### src/rtl/ahb_sram_ctrl.sv
// AHB-Lite slave bridging a byte-addressed window onto a single-port synchronous SRAM.
// Programmable wait states; malformed transfers get a two-cycle ERROR response.
module ahb_sram_ctrl #(
  parameter int unsigned ADDR_W      = 24,
  parameter int unsigned WAIT_STATES = 0
) (
  input  logic        HCLK,
  input  logic        HRESETn,
  input  logic        HSEL,
  input  logic [31:0] HADDR,
  input  logic [1:0]  HTRANS,
  input  logic        HWRITE,
  input  logic [2:0]  HSIZE,
  input  logic [31:0] HWDATA,
  output logic [31:0] HRDATA,
  output logic        HREADY,
  output logic [1:0]  HRESP,
  output logic        sram_cen,
  output logic        sram_wen,
  output logic [3:0]  sram_ben,
  output logic [31:0] sram_addr,
  output logic [31:0] sram_din,
  input  logic [31:0] sram_dout
);

  localparam int unsigned CNT_W = $clog2(WAIT_STATES + 2);
  localparam logic [CNT_W-1:0] WR_LAST = CNT_W'(WAIT_STATES);
  localparam logic [CNT_W-1:0] RD_LAST = CNT_W'(WAIT_STATES + 1);

  typedef enum logic [2:0] {
    S_IDLE,
    S_WR,
    S_RD,
    S_ERR1,
    S_ERR2
  } state_t;

  state_t           state;
  logic [CNT_W-1:0] cnt;
  logic [31:0]      addr_q;
  logic [2:0]       size_q;

  logic       accept_c;
  logic       err_c;
  logic [3:0] lanes_c;
  logic       unused_htrans_c;

  assign unused_htrans_c = HTRANS[0];

  // Data-phase completion: reads always need one extra cycle for the SRAM latency.
  always_comb begin
    HREADY = 1'b1;
    case (state)
      S_WR:    HREADY = (cnt == WR_LAST);
      S_RD:    HREADY = (cnt == RD_LAST);
      S_ERR1:  HREADY = 1'b0;
      default: HREADY = 1'b1;
    endcase
  end

  // Address-phase decode and error classification.
  always_comb begin
    accept_c = HSEL & HTRANS[1] & HREADY;
    err_c    = 1'b0;
    if (HSIZE > 3'd2)                               err_c = 1'b1;
    if ((HADDR >> ADDR_W) != 32'd0)                 err_c = 1'b1;
    if ((HSIZE == 3'd1) && HADDR[0])                err_c = 1'b1;
    if ((HSIZE == 3'd2) && (HADDR[1:0] != 2'b00))   err_c = 1'b1;
  end

  always_ff @(posedge HCLK or negedge HRESETn) begin
    if (!HRESETn) begin
      state  <= S_IDLE;
      cnt    <= '0;
      addr_q <= 32'd0;
      size_q <= 3'd0;
    end else begin
      if (accept_c) begin
        addr_q <= HADDR;
        size_q <= HSIZE;
      end
      if (HREADY) begin
        cnt <= '0;
        if (!accept_c)  state <= S_IDLE;
        else if (err_c) state <= S_ERR1;
        else if (HWRITE) state <= S_WR;
        else            state <= S_RD;
      end else if (state == S_ERR1) begin
        state <= S_ERR2;
      end else begin
        cnt <= cnt + CNT_W'(1);
      end
    end
  end

  // Active-low byte lanes for the registered write size/offset.
  always_comb begin
    case (size_q)
      3'd0:    lanes_c = ~(4'b0001 << addr_q[1:0]);
      3'd1:    lanes_c = addr_q[1] ? 4'b0011 : 4'b1100;
      default: lanes_c = 4'h0;
    endcase
  end

  always_comb begin
    HRDATA    = 32'd0;
    HRESP     = 2'd0;
    sram_cen  = 1'b1;
    sram_wen  = 1'b1;
    sram_ben  = 4'hF;
    sram_addr = 32'd0;
    sram_din  = 32'd0;
    case (state)
      S_WR: begin
        sram_addr = {addr_q[31:2], 2'b00};
        if (HREADY) begin
          sram_cen = 1'b0;
          sram_wen = 1'b0;
          sram_ben = lanes_c;
          sram_din = HWDATA;
        end
      end
      S_RD: begin
        sram_addr = {addr_q[31:2], 2'b00};
        if (HREADY) begin
          HRDATA = sram_dout;
        end else begin
          sram_cen = 1'b0;
          sram_ben = 4'h0;
        end
      end
      S_ERR1, S_ERR2: HRESP = 2'd1;
      default: ;
    endcase
  end

endmodule

### config.mk
export PLATFORM = ihp-sg13g2
export DESIGN_NAME = ahb_sram_ctrl
export DESIGN_NICKNAME = d
export VERILOG_FILES = /design/src/rtl/ahb_sram_ctrl.sv
export SDC_FILE = /design/constraint.sdc
export NUM_CORES = 1
export LEC_CHECK = 0
export BUFFER_PORTS_ARGS = -buffer_cell sg13g2_buf_2
export CORE_AREA = 20 20 120 123
export DETAILED_ROUTE_END_ITERATION = 7
export DIE_AREA = 0 0 140 143
export MAX_ROUTING_LAYER = Metal4
export PLACE_DENSITY = 0.89
export SYNTH_ARGS = -nofsm -noshare
export SYNTH_HDL_FRONTEND = slang
export SYNTH_SLANG_ARGS = --single-unit
### constraint.sdc
create_clock -name HCLK -period 1.1 [get_ports HCLK]
set_input_delay 0.165 -clock HCLK [delete_from_list [all_inputs] [get_ports HCLK]]
set_output_delay 0.165 -clock HCLK [all_outputs]
set_load 0.02 [all_outputs]
======== Word level (Yosys, flattened, before mapping) ========
Index checks and enable logic that the tools add are counted.
storage, ports and cells
  register bits after elaboration ......... 39
  input port bits ......................... 105
cells by class
  add/subtract/negate cells ............... 1
  order comparisons ....................... 1
  equal/unequal tests ..................... 8
  shift-type cells ........................ 1
  mux-type cells .......................... 27
  bitwise operators ....................... 4
  reduce and logical (&&, ||, !) cells .... 8
operator list
  kind                                                           count
  2-to-1 mux 32 bit                                              5
  nonzero test 32 bit                                            1
  case mux 4 bit (2 select lines)                                2
  2-to-1 mux 4 bit                                               3
  2-to-1 mux 1 bit                                               10
  == test 3 x 1 -> 1 bit, second input constant                  3
  == test 3 x 2 -> 1 bit, second input constant                  3
  2-to-1 mux 2 bit                                               3
  2-to-1 mux 3 bit                                               2
  inverter 4 bit                                                 1
  nonzero test 2 bit                                             2
  OR reduction 2 bit                                             2
  left shift 1 x 2 -> 4 bit, first input constant                1
  == test 3 bit, second input constant                           1
  greater-than comparator 3 x 2 -> 1 bit, second input constant  1
  logical NOT 3 bit                                              1
  case mux 1 bit (3 select lines)                                1
  AND 1 bit                                                      2
  logical AND 1 bit                                              2
  != test 2 bit, second input constant                           1
  case mux 1 bit (2 select lines)                                1
  adder 1 bit, second input constant                             1
  inverter 1 bit                                                 1

======== Longest topological paths before layout ========
Gate-level depths: netlist of run 1.
  depth in word-level cells ............... 8
  mapped depth ............................ 6
  depth with buffers taken out ............ 4

======== Worst setup path before layout of run 1 ========
OpenSTA, ideal clock, no wires.
  path type ............................... flip-flop to flip-flop
  start ................................... reg cnt
  end ..................................... reg addr_q[1]
  setup time .............................. 122 ps
  data arrival time ....................... 838 ps
  data required time ...................... 978 ps
  path slack .............................. 140 ps
  cell stages (with the launch flop) ...... 5
  buffers on the path ..................... 1
  cells stage by stage .................... dfrbpq_1 > mux2_1 > a21oi_2 > buf_2 > mux2_1
on the way
  word-level cells in the longest chain between the ends .. 3
ends and longest elaborated chain
  element                            RTL line  RTL
  from (decl)                        39        logic [CNT_W-1:0] cnt;
  from (signal assigned)             91        cnt <= cnt + CNT_W'(1);
  inverter 1 bit                     54        S_WR: HREADY = (cnt == WR_LAST);
  case mux 1 bit (3 select lines) *  53        case (state)
  AND 1 bit *                        63        accept_c = HSEL & HTRANS[1] & HREADY;
  to (signal assigned)               75        addr_q <= 32'd0;
  to (signal assigned)               79        addr_q <= HADDR;
  to (decl)                          40        logic [31:0] addr_q;
Every way passes the cells marked *; elsewhere a longest branch is shown, timed or not.
A chain may end at the register's enable or synchronous reset.

======== Worst setup path in the final report of run 1 ========
  start ................................... reg state[0]
  end ..................................... out sram_addr[27]
on the way
  word-level cells in the longest chain between the ends .. 3
ends and longest elaborated chain
  element                                                           RTL line  RTL
  from (decl)                                                       38        state_t state;
  from (signal assigned)                                            73        state <= S_IDLE;
  from (signal assigned)                                            84        if (!accept_c) state <= S_IDLE;
  from (signal assigned)                                            85        else if (err_c) state <= S_ERR1;
  == test 3 x 2 -> 1 bit or == test 3 x 1 -> 1 bit (tied branches)  113       case (state)
  OR reduction 2 bit (no source line) *                             -
  2-to-1 mux 32 bit *                                               113
  to (decl)                                                         21        output logic [31:0] sram_addr,
Marked as above.

==> out/metrics.cfg, run 1 <==
[logic_synthesis]
synth.avg_cell_area_um2 = 16.99
distinct_cell_type_count_of_the_synthesized_netlist = 21
synth_seq_cells = 39
area_share_of_the_largest_cell_type_after_synthesis_pct = 47.86
synthesis.area_um2 = 3992
synth_seq_area_share_pct = 47.86
synthDominantAreaCellType = dfrbpq_1
synth_ff_type = dfrbpq_1
synth.top_cells.by_area = dfrbpq_1 48%, and2_1 21%, mux2_1 15%
ys_warn_count = 1
post_synth_inst_count = 235

[pwr]
leakage_uw = 0.2439
clock_power_share_pct = 7.0
comb_power_share_pct = 57.1
switching_share_pct = 29.83
vdd_ir_drop_max_v = 0.02003
cell_internal_pwr_uw = 6071
power_switching_uw = 2581
power.total_uw = 8652
power_density_nw_per_um2 = 1105
pwr-share-seq_pct = 35.9

[grt]
grt_start_max_net_pins = 9
global_route_metal2_utilization_pct = 30.34
gr-usage-all-layers_pct = 14.31
globalRoutemetal3Util_pct = 12.84
grt_busiest_layer = Metal2
vias_in_the_first_global_route = 2586
grt_first_pass_wirelength_um = 21280
grt_antenna_before_repair = 0
grtUsagemetal4_pct = 0.2885
grt_overflow_total = 0

[detailed_routing]
wire_per_inst_um = 32.17
vias_per_cell = 5.276
ant_nets = 0
drt_pass1_iterations = 4
drc = 0
via_count = 2564
drt_wl_total_um = 15630
detail_route.iter0.violations = 139

[setup_path]
worst-path-stages = 7
arrival_ns = 1.07
end_kind = output port
cp_slowest_cell = dfrbpq_2
r2r_cells = 5
delay_heaviest_family_cp = buffers and inverters
max_stage_delay_ns = 0.20
path_max_fanout = 8
required_time_worst_endpoint_ns = 0.94
crit_buf_inv = 4
path_class = reg -> out
startpoint_type = register
critical-path-top-cell-by-count = buf_8
crit_chain = buf_1, xnor2_1, nor2_2, buf_8, buf_16, and2_2, buf_8

[clock_tree]
tritoncts = built
clk_transition_reported_paths_ns = 0.04
clockBufferDepth = 2
cts_made_buffers = 9
htreeDepth = 3
clk-insertion-delay-late_ns = 0.22
clock-root-buffer = buf_4
cts_num_sinks = 39

[final_layout]
antenna_cells = 0
most_common_cell_after_layout_fill_and_taps_aside = buf_2
post_layout_inst_area_um2 = 7831
layout.cells.most_common_list = 138 x buf_2, 95 x buf_8, 75 x and2_1
layout-drive-gt1-share_pct = 57.41
final-instance-count-excl-fill = 486
layout.filler_cells = 346
finish.net_count = 592
areaGrowthSynthToFinish_pct = 96.18

[sta]
totalNegativeSetupSlack_ns = -11.06
grt_setup_unrepaired = yes
timing.slew.headroom_pct = 90.39
timing_worst_slew_pin_value_ns = 0.2410
timing_hold_violations_final = 0
drv_fanout = 0
timing.final.ws_setup_ns = -0.1369
slew_viol_final = 0
finalClockSkew_ns = 0.004288
setup-violations-final = 101
timing.final.crit_share_pct = 112.4
final.min_clock_period_ns = 1.237
achievable-frequency_ghz = 0.8085

[die]
n_tap_cell = 0
placementRows = 26
initial_core_util_pct = 40.68
die-width_um = 140
dieArea_um2 = 20020
y_dimension_of_the_die_um = 143
boundaryPins = 210
placeableCoreArea_um2 = 9812

[place]
port_buffers = 205
detailedPlace.worstSlack_ns = -0.02862
placedInstanceArea_um2 = 6084
numPlacedInstances = 460
dpl.hpwl_um = 11620
globalplace.congestion = 0.7944

[job]
drv_cap = 0

[outcome]
run_status = finished, violations left
violations_in_the_final_reports = setup timing

[min_path]
holdCritPathClass = in -> reg
hold-path-cell-count = 3

-- path summary, 6_finish.rpt --
path,start,endpoint,slack (ns)
setup / recovery,state[0],sram_addr[27],-0.14
hold / removal,HSIZE[0],size_q[0],0.12
setup reg to reg,cnt,addr_q[31],0.06
hold reg to reg,addr_q[6],addr_q[6],0.32
max in group asynchronous,HRESETn,addr_q[28],0.61
min in group asynchronous,HRESETn,addr_q[8],0.18
-- cells by family after synthesis --
kind of cell / Yosys count / share of synthesized area, %
xor+xnor: 1 / 0.3636
flops: 39 / 47.86
mux: 34 / 15.45
buf+inv: 24 / 5.045
simple gates: 120 / 27.32
other cells: 1 / 0.1818
compound gates: 16 / 3.773
-- tightest hold or removal path, cell delays in order --
cell and delay [ns]:
buf_2 0.07, nand2_1 0.04, o21ai_1 0.04
-- sequential cells by signal, indices dropped and copies added (netlist names) --
| signal | count |
|---|---|
| state | 3 |
| size_q | 3 |
| cnt | 1 |
| addr_q | 32 |
-- power groups by stage --
stage	clock [uW]	sequential (uW)	combinational [uW]
4_1_cts	614	3100	4570
5_1_grt	663	3160	5170
2_1_floorplan	0	3030	1890
3_5_place_dp	0	3130	3350
6_report	609	3100	4940
3_3_place_gp	0	3080	3270
-- timing repair --
| item | in CTS | in global routing |
|---|---|---|
| endpoints found under the setup margin | 108 | 101 |
| gates resized for setup | 109 | 29 |
| hold buffers | 0 | 0 |
| pin swaps | 73 | 8 |
| setup buffers | 16 | 2 |
-- area by class of cell --
type                       count  area (um2)  share of cell area, %
clock buffer                   9       130.6                  1.668
clock inverter                 1       5.443                0.06951
inverter                       8       52.62                 0.6719
multi-input combinational    171        1923                  24.56
sequential                    39        1916                  24.47
tie                            3       21.77                 0.2780
timing repair buffer         255        3781                  48.29
-- layer usage --
| metal | vias to the layer above | wire [um] |
|---|---|---|
| Metal1 | 1294 | - |
| Metal2 | 1190 | 9658 |
| Metal3 | 80 | 5373 |
| Metal4 | 0 | 602 |
| Metal5 | - | 0 |
-- through the flow --
step / utilization [%] / hold slack, ns
after floorplan: - / 0.2606
after global placement: 62.00 / 0.3073
after detailed placement: 62.00 / 0.3099
after CTS: 77.90 / 0.1063
after global routing: 79.81 / 0.09687
final: 79.81 / 0.1155
-- cells in the mapped netlist (2+ instances only) --
library cell and number:
nor3_1 4, o21ai_1 11, inv_1 8, nand2_1 9, and2_1 94, mux2_1 34
buf_1 9, nor3_2 2, buf_8 2, a21oi_1 4, dfrbpq_1 39, buf_2 5
nor2_1 3, nand2b_1 4
No activity file was read; power rests on OpenSTA's default activity.
==> run 2: changes to the inputs <==
Settings changed: RECOVER_POWER from default to 50.
==> run 2 against run 1 <==
Effect of this change:
- non-clock buffer count is the same
- largest cell class unchanged
- global-route usage unchanged
- register-to-register slack about the same
- clock power hardly changed
- the run still ends with setup timing unresolved
- utilization shrank 0.20 points
- combinational power about the same
- count of clock-buffer cells in the layout unchanged
- hold slack improved by 0.0026 ns
- maximum frequency up 0.21%
- critical path type unchanged
- largest power group unchanged
- design area decreased by 0.25%
- sequential share of layout area up 0.063 points
==> out/metrics.cfg, run 2 (synthesis gave the netlist of run 1 again) <==
[sta]
finalClockSkew_ns = 0.005035
timing.final.crit_share_pct = 112.2
slew_viol_final = 0
setup-violations-final = 100
timing.slew.headroom_pct = 90.51
achievable-frequency_ghz = 0.8102
drv_fanout = 0
timing_worst_slew_pin_value_ns = 0.2379
timing_hold_violations_final = 0
timing.final.ws_setup_ns = -0.1342
grt_setup_unrepaired = yes
final.min_clock_period_ns = 1.234

[place]
globalplace.congestion = 0.7944
port_buffers = 205
placedInstanceArea_um2 = 6084
dpl.hpwl_um = 11620

[die]
initial_core_util_pct = 40.68
placementRows = 26
dieArea_um2 = 20020
boundaryPins = 210
n_tap_cell = 0
die-width_um = 140
y_dimension_of_the_die_um = 143
placeableCoreArea_um2 = 9812

[detailed_routing]
via_count = 2537
drc = 0
drt_pass1_iterations = 4
wire_per_inst_um = 32.15
drt_wl_total_um = 15630
vias_per_cell = 5.220
ant_nets = 0
detail_route.iter0.violations = 125

[grt]
grt_busiest_layer = Metal2
globalRoutemetal3Util_pct = 12.84
grtUsagemetal4_pct = 0.2885
grt_first_pass_wirelength_um = 21280
grt_start_max_net_pins = 9
grt_overflow_total = 0
gr-usage-all-layers_pct = 14.31
vias_in_the_first_global_route = 2586
global_route_metal2_utilization_pct = 30.34
grt_antenna_before_repair = 0

[final_layout]
post_layout_inst_area_um2 = 7811
layout.cells.most_common_list = 136 x buf_2, 94 x buf_8, 75 x and2_1
finish.net_count = 592
antenna_cells = 0
final_util_pct = 79.60
areaGrowthSynthToFinish_pct = 95.68
reg_top3 = addr_q: 32 flops, size_q: 3 flops, state: 3 flops
regMostFlops = addr_q
layout-drive-gt1-share_pct = 56.79
most_common_cell_after_layout_fill_and_taps_aside = buf_2
largest_register_ff_count = 32

[min_path]
holdCritStartpoint = HSIZE[0]
min_to = size_q[0]
hold-path-cell-count = 3
holdCritPathClass = in -> reg

[setup_path]
path_max_fanout = 8
path_class = reg -> out
end_kind = output port
startpoint_type = register
r2r_cells = 5
reg2reg_to = addr_q[31]
worst-r2r-setup-slack_ns = 0.06
required_time_worst_endpoint_ns = 0.94
regToRegStartpoint = cnt
arrival_ns = 1.07

[clock_tree]
clk_transition_reported_paths_ns = 0.04
htreeDepth = 3
tritoncts = built
clockBufferDepth = 2
cts_made_buffers = 9
cts.hold.buffers_added = 0
clk-insertion-delay-late_ns = 0.22
cts_num_sinks = 39
clock-root-buffer = buf_4

[pwr]
vdd_ir_drop_max_v = 0.02572
leakage_uw = 0.2444
power_density_nw_per_um2 = 1107

[outcome]
violations_in_the_final_reports = setup timing
run_status = finished, violations left

[job]
drv_cap = 0

run 2: cell types whose count changed in the layout (fill, tap and decap cells not counted):
cell / previous run / this run
buf_1: 17 / 20
buf_2: 138 / 136
buf_8: 95 / 94
run 2: worst max path at each step:
stage                  start      endpoint  cells past startpoint  slack [ns]
finish              state[2]  sram_din[29]                      7       -0.13
global route        state[2]   sram_din[6]                      7       -0.21
CTS                 state[2]   sram_din[0]                      7       -0.16
detailed placement  state[1]    HRDATA[23]                      5       -0.03
global placement    state[1]     HRDATA[2]                      5       0.006
floorplan                cnt     addr_q[1]                      4        0.14
run 2: through the flow:
stage               TNS, ns  power [uW]  std cells  hold slack (ns)  worst slack, ns
floorplan                 0        4921        237           0.2606           0.1397
global placement          0        6354        460           0.3073         0.005601
detailed placement  -0.5073        6471        460           0.3099         -0.02862
CTS                  -11.99        8289        485           0.1063          -0.1577
global route         -18.26        8983        486          0.09687          -0.2065
finish               -10.65        8648        486           0.1181          -0.1342
run 2: critical path: stages (launching register included):
cell and delay, ns:
dfrbpq_2 0.19, nand2b_1 0.09, buf_1 0.08, nor3_2 0.09, buf_8 0.12, buf_16 0.08
and2_2 0.11, buf_8 0.08
run 2: layer usage:
layer	wire length, um	up-vias
Metal3	5369	87
Metal5	0	-
Metal2	9637	1157
Metal1	-	1293
Metal4	621	0
run 2: cell type report:
class / instances / area [um2]
Clock inverter: 1 / 5.443
Inverter: 8 / 52.62
Clock buffer: 9 / 130.6
Sequential cell: 39 / 1916
Fill cell: 348 / 2001
Timing Repair Buffer: 255 / 3761
Tie cell: 3 / 21.77
Multi-Input combinational cell: 171 / 1923
run 2: what timing repair did:
action,CTS,global route
pin swaps,73,8
setup buffers,16,2
gates cloned,0,0
endpoints found under the setup margin,108,101
resized for setup,109,29
run 2: power by group:
part,internal [uW],switching [uW]
clock,302,306
combinational,2920,2020
sequential,2850,258
==> run 3: changes to the inputs <==
Settings changed: ABC_AREA from default to 1, CORE_AREA 20 20 120 123 to 20 20 124 127, DIE_AREA 0 0 140 143 to 0 0 144 147.
==> run 3 against run 2 <==
Effect of this change:
- the run still ends with setup timing unresolved
- flip-flop and latch count unchanged
- design area increased by 8.6%
- power increased by 15%
- critical path depth increased by 2
- wire length increased by 16%
- count of clock-buffer cells in the layout unchanged
- clock power decreased by 1%
- global-route usage decreased by 0.64 points
- area after synthesis increased by 14%
- critical path type unchanged
- largest cell class unchanged
==> out/metrics.cfg, run 3 <==
[outcome]
run_status = finished, violations left
violations_in_the_final_reports = setup timing

[min_path]
hold-path-cell-count = 3
min_to = addr_q[8]
holdCritStartpoint = HADDR[8]
holdCritPathClass = in -> reg

[pwr]
vdd_ir_drop_max_v = 0.02102
leakage_uw = 0.2423
power_density_nw_per_um2 = 1170

[grt]
grt_start_max_net_pins = 9
grt_first_pass_wirelength_um = 22810
vias_in_the_first_global_route = 3070
grt_antenna_before_repair = 0
gr-usage-all-layers_pct = 13.67
grt_overflow_total = 0

[job]
drv_cap = 0

[setup_path]
reg2reg_to = size_q[1]
path_max_fanout = 8
max_stage_delay_ns = 0.19
path_class = reg -> out
cp_slowest_cell = dfrbpq_2
critical-path-top-cell-by-count = nand2_2
startpoint_type = register
crit_chain = inv_2, nand2_2, nor2_2, nand2_2, nand2_2, buf_8, buf_2, and3_1, buf_2
end_kind = output port
worst-r2r-setup-slack_ns = -0.25
arrival_ns = 1.21
required_time_worst_endpoint_ns = 0.94
r2r_cells = 11
regToRegStartpoint = state[2]

[detailed_routing]
vias_per_cell = 5.418
ant_nets = 0
wl_metal3_um = 7880
wire_per_inst_um = 30.58
drc = 0
drt_pass1_iterations = 5
detail_route.iter0.violations = 159
wirelength_metal2_um = 9248
wl_metal4_um = 1065
drt_wl_total_um = 18190
via_count = 3224

[die]
placeableCoreArea_um2 = 10580
die-width_um = 144
n_tap_cell = 0
dieArea_um2 = 21170
boundaryPins = 210
initial_core_util_pct = 43.11
y_dimension_of_the_die_um = 147
placementRows = 27

[final_layout]
antenna_cells = 0
layout.filler_cells = 391
post_layout_inst_area_um2 = 8481
reg_top3 = addr_q: 32 flops, size_q: 3 flops, state: 3 flops
layout-drive-gt1-share_pct = 52.44
areaGrowthSynthToFinish_pct = 85.92
multi_input_comb_area_um2 = 2161
largest_register_ff_count = 32
final-seq-area_um2 = 1912
regMostFlops = addr_q
most_common_cell_after_layout_fill_and_taps_aside = buf_2
finish.net_count = 701
layout.cells.most_common_list = 168 x buf_2, 82 x buf_8, 64 x and3_1

[logic_synthesis]
synth.top_cells.by_area = dfrbpq_1 42%, and3_1 18%, o21ai_1 8.2%
area_share_of_the_largest_cell_type_after_synthesis_pct = 41.89
ys_warn_count = 1
synth_seq_area_share_pct = 41.89
synthDominantAreaCellType = dfrbpq_1
synth.avg_cell_area_um2 = 13.99
distinct_cell_type_count_of_the_synthesized_netlist = 17
synth_ff_type = dfrbpq_1
post_synth_top_cells = 64 x and3_1, 50 x nand2_1, 47 x inv_1, 41 x o21ai_1, 39 x dfrbpq_1
synthesis.area_um2 = 4561
post_synth_inst_count = 326
yosysMostFrequentCell = and3_1
synth_seq_cells = 39

[sta]
drv_fanout = 0
timing.slew.headroom_pct = 90.87
final.min_clock_period_ns = 1.377
timing_worst_slew_pin_value_ns = 0.2288
timing_hold_violations_final = 0
setup-violations-final = 138
finalClockSkew_ns = 0.004126
slew_viol_final = 0
grt_setup_unrepaired = yes
timing.final.crit_share_pct = 125.2
achievable-frequency_ghz = 0.7262
finalHoldWorstSlack_ns = 0.1128
timing.final.ws_setup_ns = -0.2770

[place]
port_buffers = 205
dpl.hpwl_um = 12670
globalplace.congestion = 0.8257
placedInstanceArea_um2 = 6724

[clock_tree]
clock-root-buffer = buf_4
cts.hold.buffers_added = 0
cts_num_sinks = 39
htreeDepth = 3
clk_transition_reported_paths_ns = 0.04
clockBufferDepth = 2
cts_made_buffers = 9
clk-insertion-delay-late_ns = 0.22
tritoncts = built

## run 3: cell count changes after synthesis, moves of 6 or more
cell / delta
inv_1: +39
mux2_1: -34
o21ai_1: +30
and2_1: -94
nor2_1: +6
nand2_1: +41
and3_1: +64
nor2b_1: +32
nand3_1: +7
## run 3: report_power, final
group,internal (uW),total (uW),switching (uW)
clock network,302,600,298
logic,3500,6190,2680
registers,2850,3130,280
## run 3: layout make-up
cell class	instances	share of cell area (%)
repair buffers	285	46.81
clock buffers	9	1.540
clock inverters	1	0.06418
flip-flops and latches	39	22.55
inverters	48	3.295
tie cells	3	0.2567
multi-input cells	210	25.48
## run 3: kinds of logic (layout without fill, tap and decap cells)
logic type | after synthesis | count (layout) | share of synthesized area, %
AOI/OAI and AO/OA | 43 | 43 | 8.552
DFF | 39 | 39 | 41.89
and+or+nand+nor | 167 | 167 | 36.16
other | 1 | 3 | 0.1591
buffers and inverters | 76 | 343 | 13.25
## run 3: what timing repair did
item / 4_1_cts / 5_1_grt
resized for setup: 64 / 101
cloned: 0 / 0
endpoints found under the setup margin: 113 / 139
pin swaps: 9 / 21
setup buffers: 17 / 7
## run 3: worst max-delay path by stage
stage                  start       endpoint  slack (ns)  depth (start not counted)
floorplan           state[2]      HRDATA[0]        0.01                          9
global placement    state[2]  sram_addr[14]       -0.06                          9
detailed placement  state[2]    sram_din[9]       -0.10                          8
CTS                 state[2]      HRDATA[3]       -0.25                          9
global route        state[2]   sram_din[31]       -0.36                          9
finish              state[2]   sram_din[31]       -0.28                          9
## run 3: routing by layer
metal   GRT usage, %  up-vias  part of all wire (%)
Metal1             -     1606                     -
Metal2         23.29     1479                    51
Metal3         16.43      139                    43
Metal4        0.2878        0                   5.9
Metal5             -        -                     0
## run 3: worst max-delay path, delay by kind of cell (launching register included)
family                 cells  cell delay (ns)
buffers and inverters      4             0.35
DFF                        1             0.19
and+or+nand+nor            5             0.45
## run 3: per-stage QoR
step	setup WS (ns)	TNS [ns]	util (%)	power, uW	instances
3_3_place_gp	-0.05659	-0.9523	63.55	6792	563
6_report	-0.2770	-28.65	80.14	9919	595
2_1_floorplan	0.01232	0	-	5301	328
3_5_place_dp	-0.1008	-2.721	63.55	6947	563
5_1_grt	-0.3644	-40.13	80.14	10350	595
4_1_cts	-0.2491	-24.46	70.82	8444	590
